==> src/rtl/i2c_rx_ball_loader_if.sv <==
// Bundles the I2C slave register file, ball handshake and status outputs of the loader.
interface i2c_rx_ball_loader_if;
    logic       is_slave_done;
    logic [7:0] i_y_pos0;
    logic [7:0] i_y_pos1;
    logic [7:0] i_y_vel;
    logic [7:0] i_gravity;
    logic [7:0] i_is_collusion;
    logic [7:0] i_is_win_flag;
    logic       ball_ack;
    logic       ball_valid;
    logic [9:0] ball_y;
    logic [7:0] ball_vy;
    logic [1:0] gravity_counter;
    logic       is_collusion;
    logic       is_win;
    logic       frame_err;
    logic       frame_drop;
    logic [7:0] err_count;
    logic       busy;

    modport master (
        output is_slave_done, i_y_pos0, i_y_pos1, i_y_vel, i_gravity, i_is_collusion,
               i_is_win_flag, ball_ack,
        input  ball_valid, ball_y, ball_vy, gravity_counter, is_collusion, is_win,
               frame_err, frame_drop, err_count, busy
    );

    modport slave (
        input  is_slave_done, i_y_pos0, i_y_pos1, i_y_vel, i_gravity, i_is_collusion,
               i_is_win_flag, ball_ack,
        output ball_valid, ball_y, ball_vy, gravity_counter, is_collusion, is_win,
               frame_err, frame_drop, err_count, busy
    );
endinterface

==> src/rtl/i2c_rx_ball_loader.sv <==
// Captures an I2C-delivered ball frame on slave_done, validates it and presents it to the
// game logic with a valid/ack handshake, ack timeout and saturating error count.
module i2c_rx_ball_loader #(
    parameter int unsigned Y_MAX       = 479,
    parameter int unsigned ACK_TIMEOUT = 1_000_000
) (
    input logic                  clk,
    input logic                  reset,
    i2c_rx_ball_loader_if.slave  bus
);

    typedef enum logic [1:0] {StIdle, StCapture, StCheck, StPresent} state_e;

    state_e      state_q, state_d;
    logic        done_q;
    logic        armed_q;
    logic [7:0]  y0_q, y1_q, vel_q, grav_q, coll_q, win_q;
    logic [31:0] cnt_q, cnt_d;
    logic        valid_q, valid_d;
    logic [9:0]  y_q;
    logic [7:0]  vy_q;
    logic [1:0]  gc_q;
    logic        coll_out_q, win_out_q;
    logic [7:0]  err_q, err_d;

    logic        rise, legal, overrun, acked, timeout, frame_err, load;
    logic [9:0]  hold_y;
    logic [1:0]  err_inc;
    logic [8:0]  err_sum;

    // armed_q keeps a level already high at reset release from looking like a new frame
    assign rise    = armed_q & ~done_q & bus.is_slave_done;
    assign hold_y  = {y0_q[1:0], y1_q};
    assign legal   = (y0_q[7:2] == 6'd0) && ({22'd0, hold_y} <= Y_MAX) &&
                     (grav_q[7:2] == 6'd0) && (coll_q <= 8'd1) && (win_q <= 8'd1);
    assign overrun = rise && (state_q != StIdle);
    assign acked   = valid_q & bus.ball_ack;
    assign timeout = (state_q == StPresent) && !acked && (cnt_q == ACK_TIMEOUT - 32'd1);

    always_comb begin
        state_d   = state_q;
        cnt_d     = cnt_q;
        valid_d   = valid_q;
        frame_err = 1'b0;
        load      = 1'b0;
        unique case (state_q)
            StIdle: begin
                if (rise) state_d = StCapture;
            end
            StCapture: state_d = StCheck;
            StCheck: begin
                if (legal) begin
                    load    = 1'b1;
                    valid_d = 1'b1;
                    cnt_d   = 32'd0;
                    state_d = StPresent;
                end else begin
                    frame_err = 1'b1;
                    state_d   = StIdle;
                end
            end
            StPresent: begin
                cnt_d = cnt_q + 32'd1;
                if (acked || timeout) begin
                    valid_d = 1'b0;
                    state_d = StIdle;
                end
            end
            default: state_d = StIdle;
        endcase
    end

    // Timeout and overrun in the same cycle are two distinct causes: count both
    always_comb begin
        err_inc = {1'b0, frame_err} + {1'b0, overrun} + {1'b0, timeout};
        err_sum = {1'b0, err_q} + {7'd0, err_inc};
        err_d   = err_sum[8] ? 8'hFF : err_sum[7:0];
    end

    always_ff @(posedge clk or posedge reset) begin
        if (reset) begin
            state_q    <= StIdle;
            done_q     <= 1'b0;
            armed_q    <= 1'b0;
            y0_q       <= 8'd0;
            y1_q       <= 8'd0;
            vel_q      <= 8'd0;
            grav_q     <= 8'd0;
            coll_q     <= 8'd0;
            win_q      <= 8'd0;
            cnt_q      <= 32'd0;
            valid_q    <= 1'b0;
            y_q        <= 10'd0;
            vy_q       <= 8'd0;
            gc_q       <= 2'd0;
            coll_out_q <= 1'b0;
            win_out_q  <= 1'b0;
            err_q      <= 8'd0;
        end else begin
            state_q <= state_d;
            done_q  <= bus.is_slave_done;
            armed_q <= 1'b1;
            cnt_q   <= cnt_d;
            valid_q <= valid_d;
            err_q   <= err_d;
            if (state_q == StCapture) begin
                y0_q   <= bus.i_y_pos0;
                y1_q   <= bus.i_y_pos1;
                vel_q  <= bus.i_y_vel;
                grav_q <= bus.i_gravity;
                coll_q <= bus.i_is_collusion;
                win_q  <= bus.i_is_win_flag;
            end
            if (load) begin
                y_q        <= hold_y;
                vy_q       <= vel_q;
                gc_q       <= grav_q[1:0];
                coll_out_q <= coll_q[0];
                win_out_q  <= win_q[0];
            end
        end
    end

    assign bus.ball_valid      = valid_q;
    assign bus.ball_y          = y_q;
    assign bus.ball_vy         = vy_q;
    assign bus.gravity_counter = gc_q;
    assign bus.is_collusion    = coll_out_q;
    assign bus.is_win          = win_out_q;
    assign bus.frame_err       = frame_err;
    assign bus.frame_drop      = overrun | timeout;
    assign bus.err_count       = err_q;
    assign bus.busy            = (state_q != StIdle);

endmodule
==> src/flat_wrapper.sv <==
// flat-port wrapper written by rule: the top's interface ports become plain ports
module i2c_rx_ball_loader_flat 
#(
    parameter int unsigned Y_MAX       = 479,
    parameter int unsigned ACK_TIMEOUT = 1_000_000
)
  (clk, reset, bus_is_slave_done, bus_i_y_pos0, bus_i_y_pos1, bus_i_y_vel, bus_i_gravity, bus_i_is_collusion, bus_i_is_win_flag, bus_ball_ack, bus_ball_valid, bus_ball_y, bus_ball_vy, bus_gravity_counter, bus_is_collusion, bus_is_win, bus_frame_err, bus_frame_drop, bus_err_count, bus_busy);
  i2c_rx_ball_loader_if bus_i ();
  input logic clk;
  input logic reset;
  input wire logic [$bits(bus_i.is_slave_done)-1:0] bus_is_slave_done;
  input wire logic [$bits(bus_i.i_y_pos0)-1:0] bus_i_y_pos0;
  input wire logic [$bits(bus_i.i_y_pos1)-1:0] bus_i_y_pos1;
  input wire logic [$bits(bus_i.i_y_vel)-1:0] bus_i_y_vel;
  input wire logic [$bits(bus_i.i_gravity)-1:0] bus_i_gravity;
  input wire logic [$bits(bus_i.i_is_collusion)-1:0] bus_i_is_collusion;
  input wire logic [$bits(bus_i.i_is_win_flag)-1:0] bus_i_is_win_flag;
  input wire logic [$bits(bus_i.ball_ack)-1:0] bus_ball_ack;
  output wire logic [$bits(bus_i.ball_valid)-1:0] bus_ball_valid;
  output wire logic [$bits(bus_i.ball_y)-1:0] bus_ball_y;
  output wire logic [$bits(bus_i.ball_vy)-1:0] bus_ball_vy;
  output wire logic [$bits(bus_i.gravity_counter)-1:0] bus_gravity_counter;
  output wire logic [$bits(bus_i.is_collusion)-1:0] bus_is_collusion;
  output wire logic [$bits(bus_i.is_win)-1:0] bus_is_win;
  output wire logic [$bits(bus_i.frame_err)-1:0] bus_frame_err;
  output wire logic [$bits(bus_i.frame_drop)-1:0] bus_frame_drop;
  output wire logic [$bits(bus_i.err_count)-1:0] bus_err_count;
  output wire logic [$bits(bus_i.busy)-1:0] bus_busy;
  assign bus_i.is_slave_done = bus_is_slave_done;
  assign bus_i.i_y_pos0 = bus_i_y_pos0;
  assign bus_i.i_y_pos1 = bus_i_y_pos1;
  assign bus_i.i_y_vel = bus_i_y_vel;
  assign bus_i.i_gravity = bus_i_gravity;
  assign bus_i.i_is_collusion = bus_i_is_collusion;
  assign bus_i.i_is_win_flag = bus_i_is_win_flag;
  assign bus_i.ball_ack = bus_ball_ack;
  assign bus_ball_valid = bus_i.ball_valid;
  assign bus_ball_y = bus_i.ball_y;
  assign bus_ball_vy = bus_i.ball_vy;
  assign bus_gravity_counter = bus_i.gravity_counter;
  assign bus_is_collusion = bus_i.is_collusion;
  assign bus_is_win = bus_i.is_win;
  assign bus_frame_err = bus_i.frame_err;
  assign bus_frame_drop = bus_i.frame_drop;
  assign bus_err_count = bus_i.err_count;
  assign bus_busy = bus_i.busy;
  i2c_rx_ball_loader #(.Y_MAX(Y_MAX), .ACK_TIMEOUT(ACK_TIMEOUT)) u_core (.clk(clk), .reset(reset), .bus(bus_i));
endmodule
==> config.mk <==
export PLATFORM = asap7
export DESIGN_NAME = i2c_rx_ball_loader_flat
export DESIGN_NICKNAME = d
export VERILOG_FILES = /design/src/rtl/i2c_rx_ball_loader_if.sv /design/src/rtl/i2c_rx_ball_loader.sv /design/src/flat_wrapper.sv
export SDC_FILE = /design/constraint.sdc
export NUM_CORES = 1
export LEC_CHECK = 0
export ABC_CLOCK_PERIOD_IN_PS = 1380
export BUFFER_PORTS_ARGS = -buffer_cell BUFx2_ASAP7_75t_R
export CORE_MARGIN = 0.75
export CORE_UTILIZATION = 58
export CORNER = TC
export CTS_BUF_LIST = BUFx16f_ASAP7_75t_R
export DETAILED_ROUTE_END_ITERATION = 7
export PLACE_DENSITY = 0.93
export SYNTH_ARGS = -nofsm -noshare
export SYNTH_HDL_FRONTEND = slang
export SYNTH_SLANG_ARGS = --single-unit
==> constraint.sdc <==
# times in ps, capacitances in fF
create_clock -name clk -period 1380 [get_ports clk]
set_input_delay 207 -clock clk [delete_from_list [all_inputs] [get_ports clk]]
set_output_delay 207 -clock clk [all_outputs]
set_load 1 [all_outputs]
==> flow_summary_export.csv, run 1 <==
group,metric,value,unit
power_and_ir_drop,power.density,3180,mW/mm^2
synth,synthDistinctLibCells,28,
global_route,gr-total-overflow,0,
worst_setup_path,arrival,642,ps
timing,hold_violations,0,
finish,antenna_cells,0,
global_route,grt_pass1_wl,2470,um
synth,ys_ff_latch,115,
die,io_pins,86,
synth,syn-cell-area,80.1,sq um
synth,synth.area.top_cells,"DFFASRHQNx1 54%, OA21x2 11%, NAND2x1 8.8%, OAI21x1 3.2%, INVx1 2.9%",
placed_design,gp_routability_congestion,0.542,
finish,largest_reg_flops,32,
power_and_ir_drop,seqPwrFrac,38.4,%
finish,layout-drive-gt1-share,30.4,%
timing,fmaxAchievable,1650,MHz
power_and_ir_drop,p_int,0.000223,W
die,initial_core_util,58.9,%
power_and_ir_drop,pwr-share-comb,17.4,%
global_route,grt_max_degree,72,
die,die_w,13.3,um
drt,drt-m2-wl,478,um
placed_design,io_buffers,85,
synth,synth.most_common_cell,"DFFASRHQNx1",
die,rows,43,
synth,synth_top_cells_by_count,"115 x DFFASRHQNx1, 86 x OA21x2, 81 x NAND2x1, 53 x INVx1, 28 x BUFx2",
synth,synth_top_area_share,54.4,%
drt,dr_wl_m3,790,um
drt,wl,1490,um
finish,nets,764,
synth,synth_cells,519,
synth,async_flop_share,100,%
synth,synth_comb_area_leader,"simple AND/OR/NAND/NOR gates",
timing,clock-skew-final,7.72,ps
clock_network,cts_num_sinks,115,
timing,rsz0062_at_grt,"no",
synth,synth_adder_area_share,0.509,%
die,die_height,13.3,um
drt,drt-initial-drc-count,166,
finish,fin_util,72.3,%
synth,synth-simple-area-share,19.6,%
finish,regMostFlops,"u_core.cnt_q",
worst_setup_path,cp-startpoint,"u_core.state_q[1]",
power_and_ir_drop,ir_drop,1780,uV
placed_design,dp_hpwl,1030,um
synth,yosys.area_share.xor_xnor,0.400,%
clock_network,clk_latency,61,ps
power_and_ir_drop,p_leak,69.3,nW
finish,syn2layout_area_growth,22.7,%
clock_network,clk_path_buf_depth,2,
power_and_ir_drop,switching_power,0.0000902,W
clock_network,cts_buffers,17,
worst_setup_path,critPathKind,"flip-flop to flip-flop",
timing,period_needed,604,ps
worst_setup_path,start_kind,"flip-flop",
drt,wl_per_cell,1.84,um
timing,tightest_slew,253,ps
synth,ys_seq_area_share,54.4,%
power_and_ir_drop,swShare,28.8,%
drt,drtPass1Iterations,3,
timing,fin_crit_sh,43.8,%
clock_network,cts.clk_slew.worst_paths,11,ps
clock_network,clockRootBuffer,"BUFx16f",
global_route,grt_pass1_vias,5297,
drt,viasPerCell,6.89,
synth,synth_compound_area_share,19.2,%
drt,wl_m4,161,um
clock_network,cts_resized,0,
power_and_ir_drop,clkPwrFrac,44.2,%
run_status,status,"completed",
drt,vias,5576,
drt,drcViolationCount,0,
clock_network,htree_num_levels,4,
clock_network,holdBufCountCts,0,
drt,postRouteAntennaNets,0,
synth,synth_flop_cell,"DFFASRHQNx1",
die,die_area,176,sq um
worst_setup_path,r2r-start,"u_core.state_q[1]",
worst_hold_path,worstHoldPathType,"flip-flop to flip-flop",
timing,setup_viol,0,
worst_setup_path,critPathCaptureType,"flip-flop",
worst_hold_path,hp-start,"u_core.cnt_q[4]",
timing,slew_headroom,20.8,%
synth,synth_warnings,1,
timing,fin_tns_setup,0,ps
timing,final_max_slew_viol_count,0,
synth,syn_area_per_cell,0.154,sq um
clock_network,cts_tree,"built",
synth,synth.largest_area_cell,"DFFASRHQNx1",
die,core_area,136,sq um
clock_network,cts_setup_buffers,0,
global_route,grt_usage,10.8,%
job,drv_cap,0,
worst_setup_path,cp.required,1418,ps
worst_setup_path,critPathMaxFanout,20,
==> stage by stage <==
| step | worst slack, ps | cell area (sq um) | hold WS, ps | instances | total power (W) |
|---|---|---|---|---|---|
| floorplan | 818 | 85.2 | 55.5 | 634 | 0.000164 |
| global placement | 788 | 91.8 | 57.9 | 777 | 0.000173 |
| detailed placement | 772 | 91.8 | 59.0 | 777 | 0.000175 |
| CTS | 784 | 98.4 | 58.7 | 809 | 0.000313 |
| global route | 764 | 98.4 | 61.6 | 809 | 0.000321 |
| finish | 776 | 98.4 | 59.4 | 809 | 0.000313 |
==> power by group through the flow <==
stage | registers [W] | clock network [W] | logic, W
3_3_place_gp | 0.000120 | 0 | 0.0000525
5_1_grt | 0.000121 | 0.000143 | 0.0000571
6_report | 0.000120 | 0.000138 | 0.0000546
4_1_cts | 0.000120 | 0.000139 | 0.0000545
2_1_floorplan | 0.000118 | 0 | 0.0000454
3_5_place_dp | 0.000121 | 0 | 0.0000541
==> per-layer routing <==
| metal | global-route usage [%] | up-vias | part of all wire (%) |
|---|---|---|---|
| M7 | 0 | - | 0 |
| M4 | 3.55 | 75 | 11 |
| M5 | 4.01 | 0 | 3.8 |
| M3 | 22.1 | 423 | 53 |
| M6 | 0 | 0 | 0 |
| M1 | - | 2023 | - |
| M2 | 23.8 | 3055 | 32 |
==> layout by cell type (no fill, tap or decap), types with 7 or more instances in the layout <==
cell type      n
TIEHIx1      116
DFFASRHQNx1  115
OA21x2        86
BUFx2         85
NAND2x1       81
INVx1         53
AO21x1        23
OAI21x1       22
OR3x1         22
BUFx16f       17
OR4x1         15
AND4x1        11
AND3x1         9
AOI21x1        8
OR2x2          7
OR5x1          7
==> layout make-up <==
class | count | area [sq um]
clock buffers | 17 | 5.45
repair buffers | 87 | 6.37
fillers | 553 | 37.7
tie cells | 116 | 5.07
clock inverters | 15 | 1.15
flip-flops and latches | 115 | 43.6
well taps | 86 | 2.51
inverters | 53 | 2.35
multi-input cells | 320 | 31.9
==> cells by family after synthesis <==
kind of cell | count (synthesis)
AND/OR/NAND/NOR | 169
AO/OA/AOI/OAI | 147
flip-flops | 115
buffers and inverters | 83
XOR/XNOR | 2
adder cells (fa/ha/maj) | 2
other | 1
==> critical path, stage by stage (launching register included) <==
cell,delay (ps)
DFFASRHQNx1,93
OR2x2,71
OR3x1,53
OR3x1,42
FAx1,59
NAND2x1,24
FAx1,42
INVx1,17
OR3x1,42
OR3x1,42
OR2x2,33
NOR2x1,26
OR2x2,30
==> worst paths after layout <==
kind                                                  to  slack, ps  cells past startpoint
max                              u_core.bus.err_count[4]        776                     12
min in group asynchronous  u_core.bus.gravity_counter[1]        173                      2
min reg2reg                              u_core.cnt_q[4]         59                      1
max reg2reg                      u_core.bus.err_count[4]        776                     12
max in group asynchronous               u_core.cnt_q[21]       1049                      3
min                                      u_core.cnt_q[4]         59                      1
No activity file was read; power rests on OpenSTA's default activity.
==> run 2, diff against run 1 <==
ABC_AREA = 1   (was unset)
ABC_CLOCK_PERIOD_IN_PS = 570   (was 1380)
clock period = 570 ps   (was 1380 ps; I/O delays follow)
==> flow_summary_export.csv, run 2 <==
group,metric,value,unit
timing,slew_headroom,10.8,%
clock_network,cts_resized,0,
timing,final_max_slew_viol_count,0,
timing,fmaxAchievable,1830,MHz
finish,layout-drive-gt1-share,19.7,%
worst_setup_path,critPathCaptureType,"flip-flop",
drt,vias,5628,
power_and_ir_drop,ir_drop,3490,uV
timing,fin_crit_sh,95.6,%
synth,synth_cells,572,
worst_hold_path,worstHoldPathType,"input pin to flip-flop",
placed_design,io_buffers,85,
worst_setup_path,slowest_delay,73,ps
global_route,grt_pass1_vias,5510,
drt,wl_per_cell,1.74,um
finish,fillerInstances,607,
worst_setup_path,critPathMaxFanout,5,
clock_network,clk_path_buf_depth,2,
synth,syn_area_per_cell,0.146,sq um
clock_network,cts_buffers,17,
synth,ys_ff_latch,115,
placed_design,dp_hpwl,1080,um
global_route,grt_usage,11.0,%
finish,antenna_cells,0,
synth,synth_warnings,1,
clock_network,cts_num_sinks,115,
worst_setup_path,cp_cell_sequence,"NOR2x2 > NAND2x2 > NOR2x1 > AND4x1 > NAND3x1 > FAx1 > NAND2x1 > FAx1 > INVx1 > NOR2x1 > INVx1 > OR3x1 > NOR2x1 > AND3x1 > INVx1 > OAI21x1",
worst_setup_path,cp.required,603,ps
synth,ys_seq_area_share,52.3,%
die,initial_core_util,58.8,%
job,drv_cap,0,
timing,clock-skew-final,7.52,ps
power_and_ir_drop,power.density,8910,mW/mm^2
run_status,status,"completed",
worst_setup_path,arrival,578,ps
synth,synth.most_common_cell,"DFFASRHQNx1",
global_route,gr-total-overflow,0,
drt,drtPass1Iterations,4,
placed_design,gp_routability_congestion,0.569,
power_and_ir_drop,p_leak,70.0,nW
drt,drcViolationCount,0,
clock_network,htree_num_levels,4,
timing,rsz0062_at_grt,"no",
power_and_ir_drop,p_total,0.000911,W
clock_network,cts_tree,"built",
finish,syn2layout_area_growth,22.7,%
synth,async_flop_share,100,%
die,die_area,182,sq um
finish,layout_common_cells,"116 x TIEHIx1, 115 x DFFASRHQNx1, 111 x NOR2x1",
worst_setup_path,critical_path_buf_inv_count,3,
die,die_w,13.5,um
timing,tightest_slew,285,ps
synth,synth_flop_cell,"DFFASRHQNx1",
synth,synth_top_area_share,52.3,%
clock_network,clk_latency,60,ps
worst_setup_path,cp_slowest_cell,"DFFASRHQNx1",
drt,viasPerCell,6.45,
finish,layout_commonest_cell,"TIEHIx1",
worst_setup_path,critPathKind,"flip-flop to flip-flop",
global_route,grt_max_degree,84,
clock_network,holdBufCountCts,0,
drt,drt-initial-drc-count,158,
finish,largest_reg_flops,32,
die,die_height,13.5,um
synth,syn-cell-area,83.3,sq um
finish,regMostFlops,"u_core.cnt_q",
timing,period_needed,545,ps
clock_network,cts.clk_slew.worst_paths,10,ps
worst_setup_path,cp_top_family,"simple AND/OR/NAND/NOR gates",
worst_setup_path,start_kind,"flip-flop",
die,io_pins,86,
timing,fin_tns_setup,0,ps
drt,wl,1520,um
global_route,grt_pass1_wl,2540,um
die,core_area,142,sq um
synth,synth.largest_area_cell,"DFFASRHQNx1",
clock_network,cts_setup_buffers,0,
finish,nets,829,
die,rows,44,
drt,postRouteAntennaNets,0,
timing,hold_violations,0,
timing,setup_viol,0,
clock_network,clockRootBuffer,"BUFx16f",
synth,synth_top_cells_by_count,"115 x DFFASRHQNx1, 111 x NOR2x1, 89 x AO21x1, 82 x INVx1, 45 x NAND2x1",
synth,synth.area.top_cells,"DFFASRHQNx1 52%, NOR2x1 12%, AO21x1 9.3%, NAND2x1 4.7%, INVx1 4.3%",
synth,synthDistinctLibCells,33,
[run 2: routing by layer]
metal	vias to the layer above	global-route usage, %	wire, um
M7	-	0	0
M6	0	0	0
M4	61	3.48	156
M3	387	22.6	797
M1	2107	-	-
M5	0	4.07	55
M2	3073	23.9	506
[run 2: layout make-up]
type                            count  area [sq um]  area share, %
Clock buffer                       17          5.45           5.33
Clock inverter                     12         0.700          0.685
Inverter                           83          3.69           3.61
Multi-Input combinational cell    353          34.5           33.7
Sequential cell                   115          43.6           42.6
Tap cell                           88          2.57           2.51
Tie cell                          116          5.07           4.96
Timing Repair Buffer               89          6.66           6.52
[run 2: logic make-up after synthesis]
logic type / synth area share, %
other: 0.0525
adder cells (fa/ha/maj): 0.490
AND/OR/NAND/NOR: 23.9
flip-flops: 52.3
AO/OA/AOI/OAI: 16.4
buffers and inverters: 6.20
XOR/XNOR: 0.578
[run 2: power breakdown]
part / leakage (nW) / internal, W / switching (W)
clock: 9.31 / 0.000208 / 0.000109
sequential: 18.0 / 0.000276 / 0.0000588
combinational: 42.7 / 0.000118 / 0.000141
total: 70.0 / 0.000602 / 0.000309
[run 2: worst register-to-register path: cells and delay by family, from the launching register on]
kind / cells / stage delay, ps
fa+ha+maj: 2 / 94
compound gates: 1 / 12
flops: 1 / 73
buf+inv: 3 / 60
simple gates: 10 / 282
[run 2: path summary, 6_finish.rpt]
| kind | from | end | slack, ps | cells after the start |
|---|---|---|---|---|
| worst max-delay path | u_core.cnt_q[0] | u_core.bus.err_count[5] | 25 | 16 |
| worst max register to register | u_core.cnt_q[0] | u_core.bus.err_count[5] | 25 | 16 |
| min in group asynchronous | reset | u_core.bus.ball_vy[3] | 73 | 2 |
| max in group asynchronous | reset | u_core.vel_q[1] | 312 | 3 |
| worst min-delay path | bus_is_slave_done | u_core.done_q | 34 | 1 |
| worst min register to register | u_core.bus.ball_y[9] | u_core.bus.ball_y[9] | 61 | 1 |
[run 2: per-stage QoR]
step                instance area (sq um)  worst slack (ps)  hold WS [ps]  utilization, %  instances
floorplan                            88.3              61.7          57.3               -        687
global placement                     96.1              50.3          60.3            67.8        844
detailed placement                   96.1              34.1          61.0            67.8        844
CTS                                   102              30.3          32.1            72.1        873
global route                          102              5.10          29.9            72.1        873
finish                                102              25.0          33.7            72.1        873
